$ cat src/rtl/si5340_cfg_sequencer_if.sv
// si5340_cfg_sequencer_if: byte stream from the config sequencer to the
// Si5340 I2C byte master (valid/ready with first/last framing, NACK back).
interface si5340_cfg_sequencer_if #(
  parameter int DATA_WIDTH = 8
);
  logic [DATA_WIDTH-1:0] tdata;
  logic                  tvalid;
  logic                  tready;
  logic                  tfirst;
  logic                  tlast;
  logic                  nack;

  modport master (output tdata, tvalid, tfirst, tlast, input tready, nack);
  modport slave  (input tdata, tvalid, tfirst, tlast, output tready, nack);
endinterface

$ cat src/rtl/si5340_cfg_sequencer.sv
// si5340_cfg_sequencer: walks the Si5340 configuration ROM and emits each
// 24-bit entry as one three-byte write transaction (MSB first) on the byte
// stream, with a settle pause after the preamble word.
// Build option: define CFG_PAUSE_EN to build the settle pause state and its
// 32-bit counter; without it the pause is skipped (bring-up/simulation only).
module si5340_cfg_sequencer #(
  parameter int MEM_WIDTH        = 24,
  parameter int DATA_WIDTH       = 8,
  parameter int WORD_NUMBER      = 326,
  parameter int ADDR_W           = $clog2(WORD_NUMBER),
  parameter int PAUSE_AFTER_WORD = 2,
  parameter int PAUSE_CYCLES     = 37_500_000
) (
  input  logic                  clk_i,
  input  logic                  rst_i,
  input  logic                  start_i,
  output logic [ADDR_W-1:0]     rom_addr_o,
  input  logic [MEM_WIDTH-1:0]  rom_data_i,
  si5340_cfg_sequencer_if.master m,
  output logic                  busy_o,
  output logic                  done_o,
  output logic                  err_o
);

  // Reject parameter sets the datapath cannot represent.
  if (MEM_WIDTH != 3 * DATA_WIDTH || WORD_NUMBER < 1 || WORD_NUMBER > (1 << ADDR_W) ||
      PAUSE_AFTER_WORD < 0 || PAUSE_AFTER_WORD >= WORD_NUMBER || PAUSE_CYCLES < 1) begin : g_param_check
    $error("si5340_cfg_sequencer: illegal parameter combination");
  end

  typedef enum logic [2:0] {IDLE, LOAD, LATCH, SEND, PAUSE, DONE, ERROR} state_t;

  localparam logic [ADDR_W-1:0] LAST_IDX = ADDR_W'(WORD_NUMBER - 1);

  state_t                 state_q, state_d;
  logic [ADDR_W-1:0]      idx_q, idx_d, addr_d;
  logic [1:0]             bcnt_q, bcnt_d;
  logic [MEM_WIDTH-1:0]   word_q;
  logic [DATA_WIDTH-1:0]  tdata_d;
  logic                   tvalid_d, tfirst_d, tlast_d, done_d, err_d;
  logic                   busy, word_end;

`ifdef CFG_PAUSE_EN
  localparam logic [ADDR_W-1:0] PAUSE_IDX  = ADDR_W'(PAUSE_AFTER_WORD);
  localparam logic [31:0]       PAUSE_LOAD = 32'(PAUSE_CYCLES - 1);
  logic [31:0] pcnt_q, pcnt_d;
`endif

  assign busy   = !(state_q inside {IDLE, DONE, ERROR});
  assign busy_o = busy;

  // Next state and next values of every registered output.
  always_comb begin
    state_d  = state_q;
    idx_d    = idx_q;
    addr_d   = rom_addr_o;
    bcnt_d   = bcnt_q;
    tdata_d  = m.tdata;
    tvalid_d = m.tvalid;
    tfirst_d = m.tfirst;
    tlast_d  = m.tlast;
    done_d   = done_o;
    err_d    = err_o;
    word_end = 1'b0;
`ifdef CFG_PAUSE_EN
    pcnt_d   = pcnt_q;
`endif
    if (busy && m.nack) begin
      // NACK wins over a handshake on the same edge.
      state_d  = ERROR;
      tvalid_d = 1'b0;
      tfirst_d = 1'b0;
      tlast_d  = 1'b0;
      err_d    = 1'b1;
    end else begin
      unique case (state_q)
        IDLE, DONE, ERROR: begin
          if (start_i) begin
            state_d = LOAD;
            idx_d   = '0;
            addr_d  = '0;
            done_d  = 1'b0;
            err_d   = 1'b0;
          end
        end
        LOAD: state_d = LATCH;
        LATCH: begin
          state_d  = SEND;
          bcnt_d   = 2'd0;
          tvalid_d = 1'b1;
          tfirst_d = 1'b1;
          tlast_d  = 1'b0;
          tdata_d  = rom_data_i[MEM_WIDTH-1 -: DATA_WIDTH];
        end
        SEND: begin
          if (m.tvalid && m.tready) begin
            unique case (bcnt_q)
              2'd0: begin
                tdata_d  = word_q[2*DATA_WIDTH-1 -: DATA_WIDTH];
                tfirst_d = 1'b0;
                bcnt_d   = 2'd1;
              end
              2'd1: begin
                tdata_d = word_q[DATA_WIDTH-1:0];
                tlast_d = 1'b1;
                bcnt_d  = 2'd2;
              end
              default: begin
                tvalid_d = 1'b0;
                tlast_d  = 1'b0;
`ifdef CFG_PAUSE_EN
                if (idx_q == PAUSE_IDX) begin
                  state_d = PAUSE;
                  pcnt_d  = PAUSE_LOAD;
                end else begin
                  word_end = 1'b1;
                end
`else
                word_end = 1'b1;
`endif
              end
            endcase
          end
        end
`ifdef CFG_PAUSE_EN
        PAUSE: begin
          if (pcnt_q == 32'd0) word_end = 1'b1;
          else                 pcnt_d   = pcnt_q - 32'd1;
        end
`endif
        default: state_d = IDLE;
      endcase
      // A word (and its pause, if any) is finished: stop or fetch the next one.
      if (word_end) begin
        if (idx_q == LAST_IDX) begin
          state_d = DONE;
          done_d  = 1'b1;
        end else begin
          idx_d   = idx_q + 1'b1;
          addr_d  = idx_q + 1'b1;
          state_d = LOAD;
        end
      end
    end
  end

  // Control and output registers; reset drops everything to the idle state.
  always_ff @(posedge clk_i or posedge rst_i) begin
    if (rst_i) begin
      state_q    <= IDLE;
      idx_q      <= '0;
      rom_addr_o <= '0;
      bcnt_q     <= 2'd0;
      m.tdata    <= '0;
      m.tvalid   <= 1'b0;
      m.tfirst   <= 1'b0;
      m.tlast    <= 1'b0;
      done_o     <= 1'b0;
      err_o      <= 1'b0;
    end else begin
      state_q    <= state_d;
      idx_q      <= idx_d;
      rom_addr_o <= addr_d;
      bcnt_q     <= bcnt_d;
      m.tdata    <= tdata_d;
      m.tvalid   <= tvalid_d;
      m.tfirst   <= tfirst_d;
      m.tlast    <= tlast_d;
      done_o     <= done_d;
      err_o      <= err_d;
    end
  end

  // Word register: captures the ROM entry for the bytes that follow the first.
  always_ff @(posedge clk_i) begin
    if (state_q == LATCH) word_q <= rom_data_i;
  end

`ifdef CFG_PAUSE_EN
  // Settle-pause down-counter.
  always_ff @(posedge clk_i or posedge rst_i) begin
    if (rst_i) pcnt_q <= 32'd0;
    else       pcnt_q <= pcnt_d;
  end
`endif

endmodule

$ cat src/flat_wrapper.sv
// flat-port wrapper written by rule: the top's interface ports become plain ports
module si5340_cfg_sequencer_flat 
#(
  parameter int MEM_WIDTH        = 24,
  parameter int DATA_WIDTH       = 8,
  parameter int WORD_NUMBER      = 326,
  parameter int ADDR_W           = $clog2(WORD_NUMBER),
  parameter int PAUSE_AFTER_WORD = 2,
  parameter int PAUSE_CYCLES     = 37_500_000
)
  (clk_i, rst_i, start_i, rom_addr_o, rom_data_i, busy_o, done_o, err_o, m_tdata, m_tvalid, m_tfirst, m_tlast, m_tready, m_nack);
  si5340_cfg_sequencer_if #(.DATA_WIDTH(DATA_WIDTH)) m_i ();
  input  logic clk_i;
  input  logic rst_i;
  input  logic start_i;
  output logic [ADDR_W-1:0] rom_addr_o;
  input  logic [MEM_WIDTH-1:0] rom_data_i;
  output logic busy_o;
  output logic done_o;
  output logic err_o;
  output wire logic [$bits(m_i.tdata)-1:0] m_tdata;
  output wire logic [$bits(m_i.tvalid)-1:0] m_tvalid;
  output wire logic [$bits(m_i.tfirst)-1:0] m_tfirst;
  output wire logic [$bits(m_i.tlast)-1:0] m_tlast;
  input wire logic [$bits(m_i.tready)-1:0] m_tready;
  input wire logic [$bits(m_i.nack)-1:0] m_nack;
  assign m_tdata = m_i.tdata;
  assign m_tvalid = m_i.tvalid;
  assign m_tfirst = m_i.tfirst;
  assign m_tlast = m_i.tlast;
  assign m_i.tready = m_tready;
  assign m_i.nack = m_nack;
  si5340_cfg_sequencer #(.MEM_WIDTH(MEM_WIDTH), .DATA_WIDTH(DATA_WIDTH), .WORD_NUMBER(WORD_NUMBER), .ADDR_W(ADDR_W), .PAUSE_AFTER_WORD(PAUSE_AFTER_WORD), .PAUSE_CYCLES(PAUSE_CYCLES)) u_core (.clk_i(clk_i), .rst_i(rst_i), .start_i(start_i), .rom_addr_o(rom_addr_o), .rom_data_i(rom_data_i), .m(m_i), .busy_o(busy_o), .done_o(done_o), .err_o(err_o));
endmodule
$ cat config.mk
export PLATFORM = ihp-sg13g2
export DESIGN_NAME = si5340_cfg_sequencer_flat
export DESIGN_NICKNAME = d
export VERILOG_FILES = /design/src/rtl/si5340_cfg_sequencer_if.sv /design/src/rtl/si5340_cfg_sequencer.sv /design/src/flat_wrapper.sv
export SDC_FILE = /design/constraint.sdc
export NUM_CORES = 1
export LEC_CHECK = 0
export BUFFER_PORTS_ARGS = -buffer_cell sg13g2_buf_2
export CORE_ASPECT_RATIO = 1.1
export CORE_MARGIN = 20
export CORE_UTILIZATION = 60
export CTS_BUF_LIST = sg13g2_buf_8
export CTS_CLUSTER_DIAMETER = 100
export DETAILED_ROUTE_END_ITERATION = 7
export HOLD_SLACK_MARGIN = 0.06
export PLACE_DENSITY = 0.87
export SLEW_MARGIN = 40
export SYNTH_ARGS = -nofsm -noshare
export SYNTH_HDL_FRONTEND = slang
export SYNTH_SLANG_ARGS = --single-unit
$ cat constraint.sdc
create_clock -name clk_i -period 2.2 [get_ports clk_i]
set_clock_uncertainty 0.2 [all_clocks]
set_input_delay 0.11 -clock clk_i [delete_from_list [all_inputs] [get_ports clk_i]]
set_output_delay 0.11 -clock clk_i [all_outputs]
set_load 0.05 [all_outputs]
# Word-level counts from Yosys, hierarchy flattened
# Index checks and enable logic that the tools add are counted.
[word_totals]
elab_cells = 88
reg_bits = 52
inputBits = 29
output_inout_bits = 23
[op_classes]
muxes = 42
addsub = 1
n_reduce_logical = 18
eq_ne = 15
n_bitwise = 1
[op_table]
columns = ["cell", "n"]
rows = [
  ["$mux 9", 8],
  ["$pmux 8 s2", 2],
  ["$mux 1", 19],
  ["$mux 3", 4],
  ["$ne 3x1->1 const B", 4],
  ["$pmux 3 s4", 1],
  ["$add 9x1->9 const B", 1],
  ["$eq 9x9->1 const B", 1],
  ["$reduce_and 3->1", 3],
  ["$mux 8", 1],
  ["$pmux 1 s2", 4],
  ["$pmux 2 s2", 2],
  ["$eq 3x2->1 const B", 2],
  ["$eq 3x3->1 const B", 2],
  ["$ne 3x2->1 const B", 2],
  ["$reduce_bool 2->1", 3],
  ["$reduce_bool 3->1", 2],
  ["$ne 4x2->1 const B", 1],
  ["$reduce_and 2->1", 2],
  ["$reduce_and 4->1", 1],
  ["$eq 3x1->1 const B", 1],
  ["$logic_not 3->1", 1],
  ["$reduce_or 3->1", 1],
  ["$eq 2x1->1 const B", 1],
  ["other kinds (7)", 8],
]

# Longest topological paths before layout
# Gate-level depths: netlist (run 1).
[logic_depth]
ltp_word = 8
mapped_depth = 8
depth_no_buf = 5

# Worst setup path after synthesis (run 1)
# No wires, ideal clock.
[synth_path]
path_kind = "register to register"
startpoint = "reg u_core.m.tvalid (netlist name)"
endpoint = "reg u_core.m.tdata[0] (netlist name)"
path_stages_with_launch = 7
path_slack_ns = 0.660
period_less_slack_ns = 1.540
arrival_time_ns = 1.221
n_path_buf = 1
path_cell_list = "dfrbpq_1 -> nand2_1 -> a21o_1 -> buf_4 -> nor3_2 -> mux2_1 -> a21o_1"
[synth_via]
elab_chain_cells = 3
[synth_rtl]
columns = ["item", "line", "rtl"]
rows = [
  ["$logic_and 1x1->1", "si5340_cfg_sequencer.sv:96", "if (m.tvalid && m.tready) begin"],
  ["$ne 2x1->1 (no line)", "--", ""],
  ["$reduce_and 4->1 (no line)", "--", ""],
]
# No other way between the ends.
# A chain may end at the register's enable or synchronous reset.

# Final worst setup path (run 1)
[layout_path]
startpoint = "reg u_core.state_q[1]"
endpoint = "reg u_core.m.tdata[7] (netlist name)"
[layout_via]
elab_chain_cells = 6
[layout_rtl]
columns = ["item", "line", "rtl"]
rows = [
  ["start: declaration", "si5340_cfg_sequencer.sv:35", "state_t state_q, state_d;"],
  ["start signal: assignment", "si5340_cfg_sequencer.sv:161", "state_q <= state_d;"],
  ["$eq 3x3->1 or $logic_not 3->1 (tied branches)", "si5340_cfg_sequencer.sv:49", "assign busy = !(state_q inside {IDLE, DONE, ERROR});"],
  ["$reduce_bool 3->1", "si5340_cfg_sequencer.sv:49", ""],
  ["$logic_not 1->1", "si5340_cfg_sequencer.sv:49", ""],
  ["$logic_and 1x1->1", "si5340_cfg_sequencer.sv:68", "if (busy && m.nack) begin"],
  ["$not 1->1 (no line)", "--", ""],
  ["$reduce_and 4->1 (no line)", "--", ""],
]
# Several ways; a longest one is shown, not always the timed one.

==> summary.txt, run 1 <==
Status
  • Outcome: finished, final reports clean

Critical path
  • Worst Path Arrival: 1.57 ns
  • CP Max Fanout: 8
  • Crit. Startpoint: u_core.state_q[1]
  • CP Data Required Time: 2.05 ns
  • CP startpoint kind: flip-flop
  • Reg-to-Reg Start: u_core.state_q[1]
  • Crit Path Category: flip-flop to flip-flop
  • Crit. End Element: flip-flop

Placed design
  • Dpl hpwl: 6360 µm
  • RePlAce Congestion: 0.530
  • Pre-CTS WS: 0.533 ns
  • Placed Cells: 335
  • Placed cell area: 5310 µm²
  • Port bufs: 51

Clock network
  • Root buf cell: buf_8
  • Post-CTS Setup Bufs: 0
  • Num CTS Buffers: 9
  • Num Clock Sinks: 52
  • Clock Latency Late Sink: 0.17 ns
  • Clock Path Buffers: 2
  • CTS tree: built
  • Worst-path clk slew: 0.03 ns
  • H-tree Lvls: 3
  • Post_cts resized: 0

Job
  • Total of max-cap violations: 0

Route
  • WL per Instance: 24.5 µm
  • Post-route ant nets: 0
  • Routed length on Metal2: 5170 µm
  • Final wirelength: 9050 µm
  • Starting DRT DRC Count: 139
  • Metal4 wire length: 244 µm
  • Routed length on Metal3: 3630 µm
  • Via count: 2181
  • 1st-pass router iterations: 4
  • DRC: 0
  • Via density: 5.89

Logic synthesis
  • Predominant post-synthesis flop cell: dfrbpq_1
  • Mapped Area: 4750 µm²
  • Yosys warns: 1
  • Post-synthesis register bit count: 52
  • Post-Synthesis Cells: 264
  • Synth unique cells: 30
  • Sequential area share after synthesis: 53.7%
  • Mean Syn Cell Area: 18.0 µm²

Floorplan
  • Row cnt: 23
  • Die W: 125 µm
  • IO Pins: 52
  • Initial Util: 64.6%
  • # Taps: 0
  • Core region area: 7340 µm²
  • Die Y-Extent: 133 µm
  • Die area: 16600 µm²

Final layout
  • Share of layout cells above drive strength 1: 16.8%
  • Post-Layout Cell Count: 370
  • Final Core Density: 80.4%
  • N_diodes: 0
  • FILL cells: 274
  • Reg area: 2550 µm²
  • Final Net Count: 397
  • Area of the multi-input gates: 2020 µm²
  • Area grow syn2layout: 24.4%
  • Design area: 5910 µm²

Min path
  • Min-delay src: u_core.rom_addr_o[6]
  • HP Class: flip-flop to flip-flop

STA
  • Max-fanout violation count: 0
  • Max_slew headroom: 86.9%
  • Final hold viol count: 0
  • Final Setup Violations: 0
  • Worst slew pin tran: 0.329 ns
  • Final worst-path cycle share: 77.9%
  • Min cycle time layout: 1.71 ns
  • Fmax: 0.584 GHz
  • Max-slew violations: 0
  • Setup TNS: 0 ns
  • Hold slack: 0.0776 ns
  • RSZ-0062 raised after global routing: no
  • Worst Slack Setup Final: 0.487 ns

Global routing
  • Pin count of the biggest net entering global routing: 9
  • Initial antenna violation count: 0
  • Gr usage total: 7.69%
  • First-pass GRT wire length: 14400 µm
  • Vias in the first global route: 2207
  • Grt total ovfl: 0

Pwr
  • Leakage: 137 nW
  • Tot Pwr: 3.42 mW
  • Pwr Density: 580 nW/µm²
  • Max IR drop VDD: 15.1 mV
[path summary, 6_finish.rpt]
check                           cells past startpoint  slack [ns]                   end
worst max-delay path                                7        0.49     u_core.m.tdata[7]
worst min-delay path                                2        0.08  u_core.rom_addr_o[6]
worst max register to register                      7        0.49     u_core.m.tdata[7]
worst min register to register                      2        0.08  u_core.rom_addr_o[6]
max in group asynchronous                           5        0.88     u_core.m.tdata[6]
min in group asynchronous                           3        0.37     u_core.m.tdata[3]
[area by class of cell]
type,count,share of cell area (%)
multi-input combinational,192,34.3
inverter,7,0.645
sequential,52,43.1
clock inverter,4,0.369
clock buffer,9,3.59
tie,16,1.97
timing repair buffer,90,16.0
[cells in the final DEF (no fill, tap or decap), types with 13 or more instances in the layout]
cell type,instances
mux2_1,24
buf_1,17
dfrbpq_1,52
a21oi_1,13
dlygate4sd3_1,22
o21ai_1,30
tiehi,16
nand2_1,39
buf_2,51
nor2_1,16
[cells in the mapped netlist (5+ instances only)]
library cell  count  area, µm²
dfrbpq_1         52       2550
nand2_1          39        283
o21ai_1          30        272
mux2_1           24        435
nor2_1           16        116
a21oi_1          13        118
a21o_1            9        114
nor2b_1           9       81.6
inv_1             7       38.1
and2_1            6       54.4
and3_1            5       63.5
buf_4             5       72.6
or2_1             5       45.4
xnor2_1           5       72.6
[routing by layer]
layer,track usage (%),part of all wire [%]
Metal2,21.6,57
Metal3,10.6,40
Metal4,0.0854,2.7
Metal5,0,0.066
[flip-flops by register name, summed over array words and instances (netlist names)]
signal             flops
u_core.m.tfirst        1
u_core.idx_q           9
u_core.m.tvalid        1
u_core.state_q         3
u_core.m.tlast         1
u_core.word_q         16
u_core.err_o           1
u_core.done_o          1
u_core.rom_addr_o      9
u_core.m.tdata         8
u_core.bcnt_q          2
[cells by family (layout without fill, tap and decap cells)]
family                    Yosys count  count (layout)  synth area share (%)
muxes                              24              24                  9.17
and+or+nand+nor                   102             102                  18.9
other                               1              16                 0.153
buffers and inverters              19             110                  3.52
DFF                                52              52                  53.7
AOI/OAI and AO/OA                  57              57                  11.8
xor gates and xnor gates            9               9                  2.75
[where the power goes]
group | internal (mW) | total (mW) | switching, mW
clock network | 0.307 | 0.538 | 0.232
registers | 1.69 | 1.83 | 0.144
logic | 0.465 | 1.06 | 0.590
[worst max-delay path, stage by stage, from the launching register on]
cell and delay (ns):
dfrbpq_1 0.25, buf_1 0.17, nand3b_1 0.27, nor2_1 0.16, nor3_2 0.06, buf_1 0.19
mux2_1 0.18, a21o_1 0.11
[timing repair]
| action | 4_1_cts | 5_1_grt |
|---|---|---|
| hold buffers | 22 | 0 |
| endpoints found under the hold margin | 24 | 0 |
| endpoints found under the setup margin | 0 | 0 |
Note: power is estimated with default switching activity, not from simulation.
==> inputs of run 2 (changes only) <==
CORE_UTILIZATION = 57   (was 60)
PLACE_DENSITY = 0.83   (was 0.87)
clock period = 1.7 ns   (was 2.2 ns; I/O delays follow)
==> run 2 against run 1 <==
Effect of this change:
- via count is 2.3% higher
- largest power group unchanged
- maximum frequency up 7.9%
- cell count increased by 1.6%
- clock-buffer cell count unchanged
- setup slack got worse by 0.37 ns
- critical path depth is the same
==> summary.txt, run 2 (same netlist as run 1, synthesis figures left out) <==
Status
  • Outcome: finished, final reports clean

Critical path
  • CP Max Fanout: 8
  • CP Data Required Time: 1.55 ns
  • Worst stage delay on the critical path: 0.26 ns
  • Critical Path, Cell by Cell: buf_2 -> nor2b_1 -> and3_1 -> a22oi_1 -> buf_1 -> nand2_1 -> o21ai_1
  • R2r worst-path depth: 7
  • Crit. End Element: flip-flop
  • CP startpoint kind: flip-flop
  • Worst Path Arrival: 1.44 ns
  • Crit Path Category: flip-flop to flip-flop
  • Crit-path slowest cell: dfrbpq_1

Route
  • Starting DRT DRC Count: 175
  • 1st-pass router iterations: 4
  • Final wirelength: 9570 µm
  • WL per Instance: 25.5 µm
  • Post-route ant nets: 0
  • DRC: 0
  • Via count: 2231
  • Via density: 5.93

Floorplan
  • Die area: 17200 µm²
  • Initial Util: 60.6%
  • IO Pins: 52
  • # Taps: 0
  • Core region area: 7840 µm²
  • Die W: 127 µm
  • Die Y-Extent: 136 µm
  • Row cnt: 24

Clock network
  • Clock Path Buffers: 2
  • Post_cts resized: 0
  • Num Clock Sinks: 52
  • CTS Hold Buffers Added: 24
  • Post-CTS Setup Bufs: 0
  • Num CTS Buffers: 9
  • H-tree Lvls: 3
  • CTS tree: built
  • Worst-path clk slew: 0.03 ns
  • Root buf cell: buf_8
  • Clock Latency Late Sink: 0.17 ns

Pwr
  • Max IR drop VDD: 11.5 mV
  • Tot Pwr: 4.48 mW
  • Leakage: 164 nW
  • Pwr Density: 747 nW/µm²

Final layout
  • Biggest regs: u_core.word_q: 16 flops, u_core.idx_q: 9 flops, u_core.rom_addr_o: 9 flops
  • Final Core Density: 76.4%
  • Max FFs per register: 16
  • Largest reg by FF count: u_core.word_q
  • FILL cells: 307
  • Most frequent cells in the layout: 54 x buf_2, 52 x dfrbpq_1, 39 x nand2_1
  • Most common cell after layout, fill and taps aside: buf_2
  • Share of layout cells above drive strength 1: 17.6%
  • Area grow syn2layout: 26.2%
  • N_diodes: 0
  • Final Net Count: 403

STA
  • Min cycle time layout: 1.59 ns
  • Worst slew pin tran: 0.356 ns
  • Setup TNS: 0 ns
  • Fmax: 0.630 GHz
  • Max-slew violations: 0
  • Final Setup Violations: 0
  • Max_slew headroom: 85.8%
  • Hold slack: 0.0767 ns
  • Worst Slack Setup Final: 0.113 ns
  • Max-fanout violation count: 0
  • Final worst-path cycle share: 93.4%
  • RSZ-0062 raised after global routing: no
  • Final hold viol count: 0

Min path
  • Worst Hold Depth: 5
  • HP Class: input pin to flip-flop

Placed design
  • Port bufs: 51
  • Dpl hpwl: 6740 µm
  • Pre-CTS WS: 0.151 ns
  • RePlAce Congestion: 0.524

Job
  • Total of max-cap violations: 0

Global routing
  • Initial antenna violation count: 0
  • Gr usage total: 7.93%
  • Grt total ovfl: 0
  • Pin count of the biggest net entering global routing: 9
  • First-pass GRT wire length: 14800 µm
  • Vias in the first global route: 2285
## run 2: changes by cell type in the layout (fill, tap and decap cells not counted)
| cell | change |
|---|---|
| buf_2 | +3 |
| buf_8 | +1 |
| dlygate4sd3_1 | +2 |
## run 2: final timing paths
| kind | start | endpoint | slack [ns] |
|---|---|---|---|
| worst max register to register | u_core.state_q[1] | u_core.rom_addr_o[8] | 0.11 |
| max in group asynchronous | rst_i | u_core.rom_addr_o[1] | 0.50 |
| worst min-delay path | rom_data_i[19] | u_core.m.tdata[3] | 0.08 |
| min in group asynchronous | rst_i | u_core.m.tdata[7] | 0.41 |
| worst max-delay path | u_core.state_q[1] | u_core.rom_addr_o[8] | 0.11 |
| worst min register to register | u_core.rom_addr_o[7] | u_core.rom_addr_o[7] | 0.08 |
## run 2: metrics by stage
| stage | instances | instance area [µm²] |
|---|---|---|
| 2_1_floorplan | 279 | 4860 |
| 3_3_place_gp | 339 | 5360 |
| 3_5_place_dp | 339 | 5360 |
| 4_1_cts | 376 | 5990 |
| 5_1_grt | 376 | 5990 |
| 6_report | 376 | 5990 |
## run 2: area by class of cell
cell class	instances	area (µm²)	area share [%]
flip-flops and latches	52	2550	42.5
repair buffers	96	1030	17.2
multi-input cells	192	2020	33.8
tie cells	16	116	1.94
clock buffers	9	212	3.54
inverters	7	38.1	0.636
clock inverters	4	21.8	0.364
## run 2: worst max-delay path, delay by kind of cell, from the launching register on
| family | cells | cell delay [ns] |
|---|---|---|
| simple gates | 3 | 0.51 |
| buf+inv | 2 | 0.32 |
| compound gates | 2 | 0.17 |
| flops | 1 | 0.26 |
## run 2: report_power, final
group / internal [mW] / switching, mW / total, mW
Combinational: 0.625 / 0.797 / 1.42
Sequential: 2.18 / 0.180 / 2.36
Clock: 0.397 / 0.295 / 0.692
Total: 3.20 / 1.27 / 4.48
## run 2: layer usage
layer | global-route usage (%) | wire, µm | up-vias
Metal3 | 10.9 | 3860 | 70
Metal1 | - | - | 1154
Metal4 | 0.673 | 500 | 0
Metal5 | 0 | 0 | -
Metal2 | 21.7 | 5210 | 1007
==> inputs of run 3 (changes only) <==
CORE_UTILIZATION = 42   (was 57)
PLACE_DENSITY = not set   (was 0.83)
==> run 3 against run 2 <==
Effect of this change:
- clock-buffer cell count unchanged
- non-clock buffer count increased by 3
- maximum frequency increased by 3.5%
- cell area increased by 0.45%
- sequential share of layout area decreased by 0.19 points
- flip-flop and latch count unchanged
- critical path type is now input pin to flip-flop
==> summary.txt, run 3 (same netlist as run 1, synthesis figures left out) <==
Route
  • Routed length on Metal3: 3710 µm
  • Routed length on Metal2: 4810 µm
  • 1st-pass router iterations: 5
  • Via count: 2119
  • Uppermost routed layer: Metal4
  • Post-route ant nets: 0
  • Via density: 5.59
  • Final wirelength: 8730 µm
  • DRC: 0
  • Starting DRT DRC Count: 145
  • WL per Instance: 23.0 µm
  • Metal4 wire length: 206 µm

Final layout
  • Area of the multi-input gates: 2020 µm²
  • Max FFs per register: 16
  • Most frequent cells in the layout: 56 x buf_2, 52 x dfrbpq_1, 39 x nand2_1
  • Final Net Count: 406
  • Area grow syn2layout: 26.8%
  • N_diodes: 0
  • FILL cells: 569
  • Most common cell after layout, fill and taps aside: buf_2
  • Post-Layout Cell Count: 379
  • Biggest regs: u_core.word_q: 16 flops, u_core.idx_q: 9 flops, u_core.rom_addr_o: 9 flops
  • Largest reg by FF count: u_core.word_q
  • Share of layout cells above drive strength 1: 17.7%
  • Design area: 6020 µm²
  • Reg area: 2550 µm²

Critical path
  • Bufs and invs on worst path: 2
  • CP Max Fanout: 8
  • CP Data Required Time: 1.56 ns
  • Delay-heaviest family, CP: buffers and inverters
  • Crit-path slowest cell: dlygate4sd3_1
  • Crit Path Category: input pin to flip-flop
  • Crit. End Element: flip-flop
  • Worst stage delay on the critical path: 0.36 ns
  • Reg-to-Reg Start: u_core.state_q[0]
  • Worst Path Arrival: 1.40 ns
  • CP most frequent cell: a21o_1
  • Critical Path, Cell by Cell: dlygate4sd3_1 -> buf_2 -> nand2_1 -> a21o_1 -> nor3_2 -> mux2_1 -> a21o_1
  • Critical path depth: 7
  • CP startpoint kind: input pin
  • R2r worst-path depth: 7
  • Reg2Reg Setup Slack: 0.17 ns
  • Critical R2R Capture: u_core.m.tdata[6]

Pwr
  • Pwr Density: 735 nW/µm²
  • Max IR drop VDD: 16.8 mV
  • Tot Pwr: 4.42 mW
  • Leakage: 332 nW

Floorplan
  • Die W: 141 µm
  • IO Pins: 52
  • Initial Util: 44.5%
  • Die Y-Extent: 151 µm
  • Row cnt: 28
  • Die area: 21400 µm²
  • Core region area: 10700 µm²
  • # Taps: 0

Placed design
  • RePlAce Congestion: 0.517
  • Pre-CTS WS: 0.191 ns
  • Dpl hpwl: 6690 µm
  • Placed cell area: 5360 µm²
  • Placed Cells: 340
  • Port bufs: 51

Status
  • Outcome: finished, final reports clean

Global routing
  • Gr usage total: 5.77%
  • Vias in the first global route: 2217
  • Initial antenna violation count: 0
  • First-pass GRT wire length: 14000 µm
  • Grt total ovfl: 0
  • Pin count of the biggest net entering global routing: 9

STA
  • Final Setup Violations: 0
  • RSZ-0062 raised after global routing: no
  • Final worst-path cycle share: 90.2%
  • Worst Slack Setup Final: 0.166 ns
  • Final hold viol count: 0
  • Worst slew pin tran: 0.350 ns
  • Setup TNS: 0 ns
  • Max-slew violations: 0
  • Min cycle time layout: 1.53 ns
  • Max_slew headroom: 86.1%
  • Max-fanout violation count: 0
  • Fmax: 0.652 GHz

Clock network
  • H-tree Lvls: 3
  • Post_cts resized: 0
  • Num CTS Buffers: 9
  • Clock Latency Late Sink: 0.17 ns
  • Clock Path Buffers: 2
  • Worst-path clk slew: 0.03 ns
  • CTS tree: built
  • Root buf cell: buf_8
  • Num Clock Sinks: 52

Min path
  • End of the worst hold path: u_core.m.tdata[3]
  • Min-delay src: rom_data_i[19]
  • Worst Hold Depth: 5
  • HP Class: input pin to flip-flop

Job
  • Total of max-cap violations: 0
==> run 3: cell types whose count changed in the layout (fill, tap and decap cells not counted) <==
cell           previous run  this run
dlygate4sd3_1            24        26
buf_2                    54        56
buf_8                    10         9
==> run 3: worst max path at each step <==
| stage | startpoint | endpoint |
|---|---|---|
| after floorplan | u_core.m.tvalid | u_core.m.tdata[0] |
| after detailed placement | u_core.state_q[0] | u_core.m.tdata[6] |
| after global routing | u_core.state_q[0] | u_core.m.tdata[6] |
| after CTS | u_core.state_q[0] | u_core.m.tdata[6] |
| after global placement | u_core.state_q[0] | u_core.m.tdata[6] |
| final | m_tready | u_core.m.tdata[3] |
==> run 3: power by group <==
part	internal, mW	switching, mW
Combinational	0.624	0.755
Sequential	2.18	0.174
Clock	0.396	0.290
Total	3.20	1.22
==> run 3: layout make-up <==
class	count	share of cell area (%)
Multi-Input combinational cell	192	33.7
Sequential cell	52	42.3
Tie cell	16	1.93
Timing Repair Buffer	99	17.6
Clock buffer	9	3.53
Inverter	7	0.633
Clock inverter	4	0.362
==> run 3: worst reg2reg max path, stage by stage (launching register included) <==
cell and delay [ns]:
dfrbpq_1 0.25, buf_2 0.14, nand3b_1 0.21, buf_1 0.19, buf_1 0.14, o21ai_1 0.11
mux2_1 0.11, a21o_1 0.07
==> run 3: timing repair <==
action,in CTS,in global routing
setup buffers,0,0
hold endpoints to repair,30,0
hold buffers,26,0
==> run 3: routing by layer <==
metal	vias to the layer above	GRT usage, %
Metal1	1167	-
Metal4	0	0
Metal2	917	15.4
Metal5	-	0
Metal3	35	8.46
==> run 3: metrics by stage <==
stage | hold slack, ns | util, %
final | 0.0761 | 56.4
after detailed placement | 0.0752 | 50.2
after global routing | 0.0741 | 56.4
after floorplan | 0.0142 | -
after global placement | 0.0706 | 50.2
after CTS | 0.0661 | 56.4
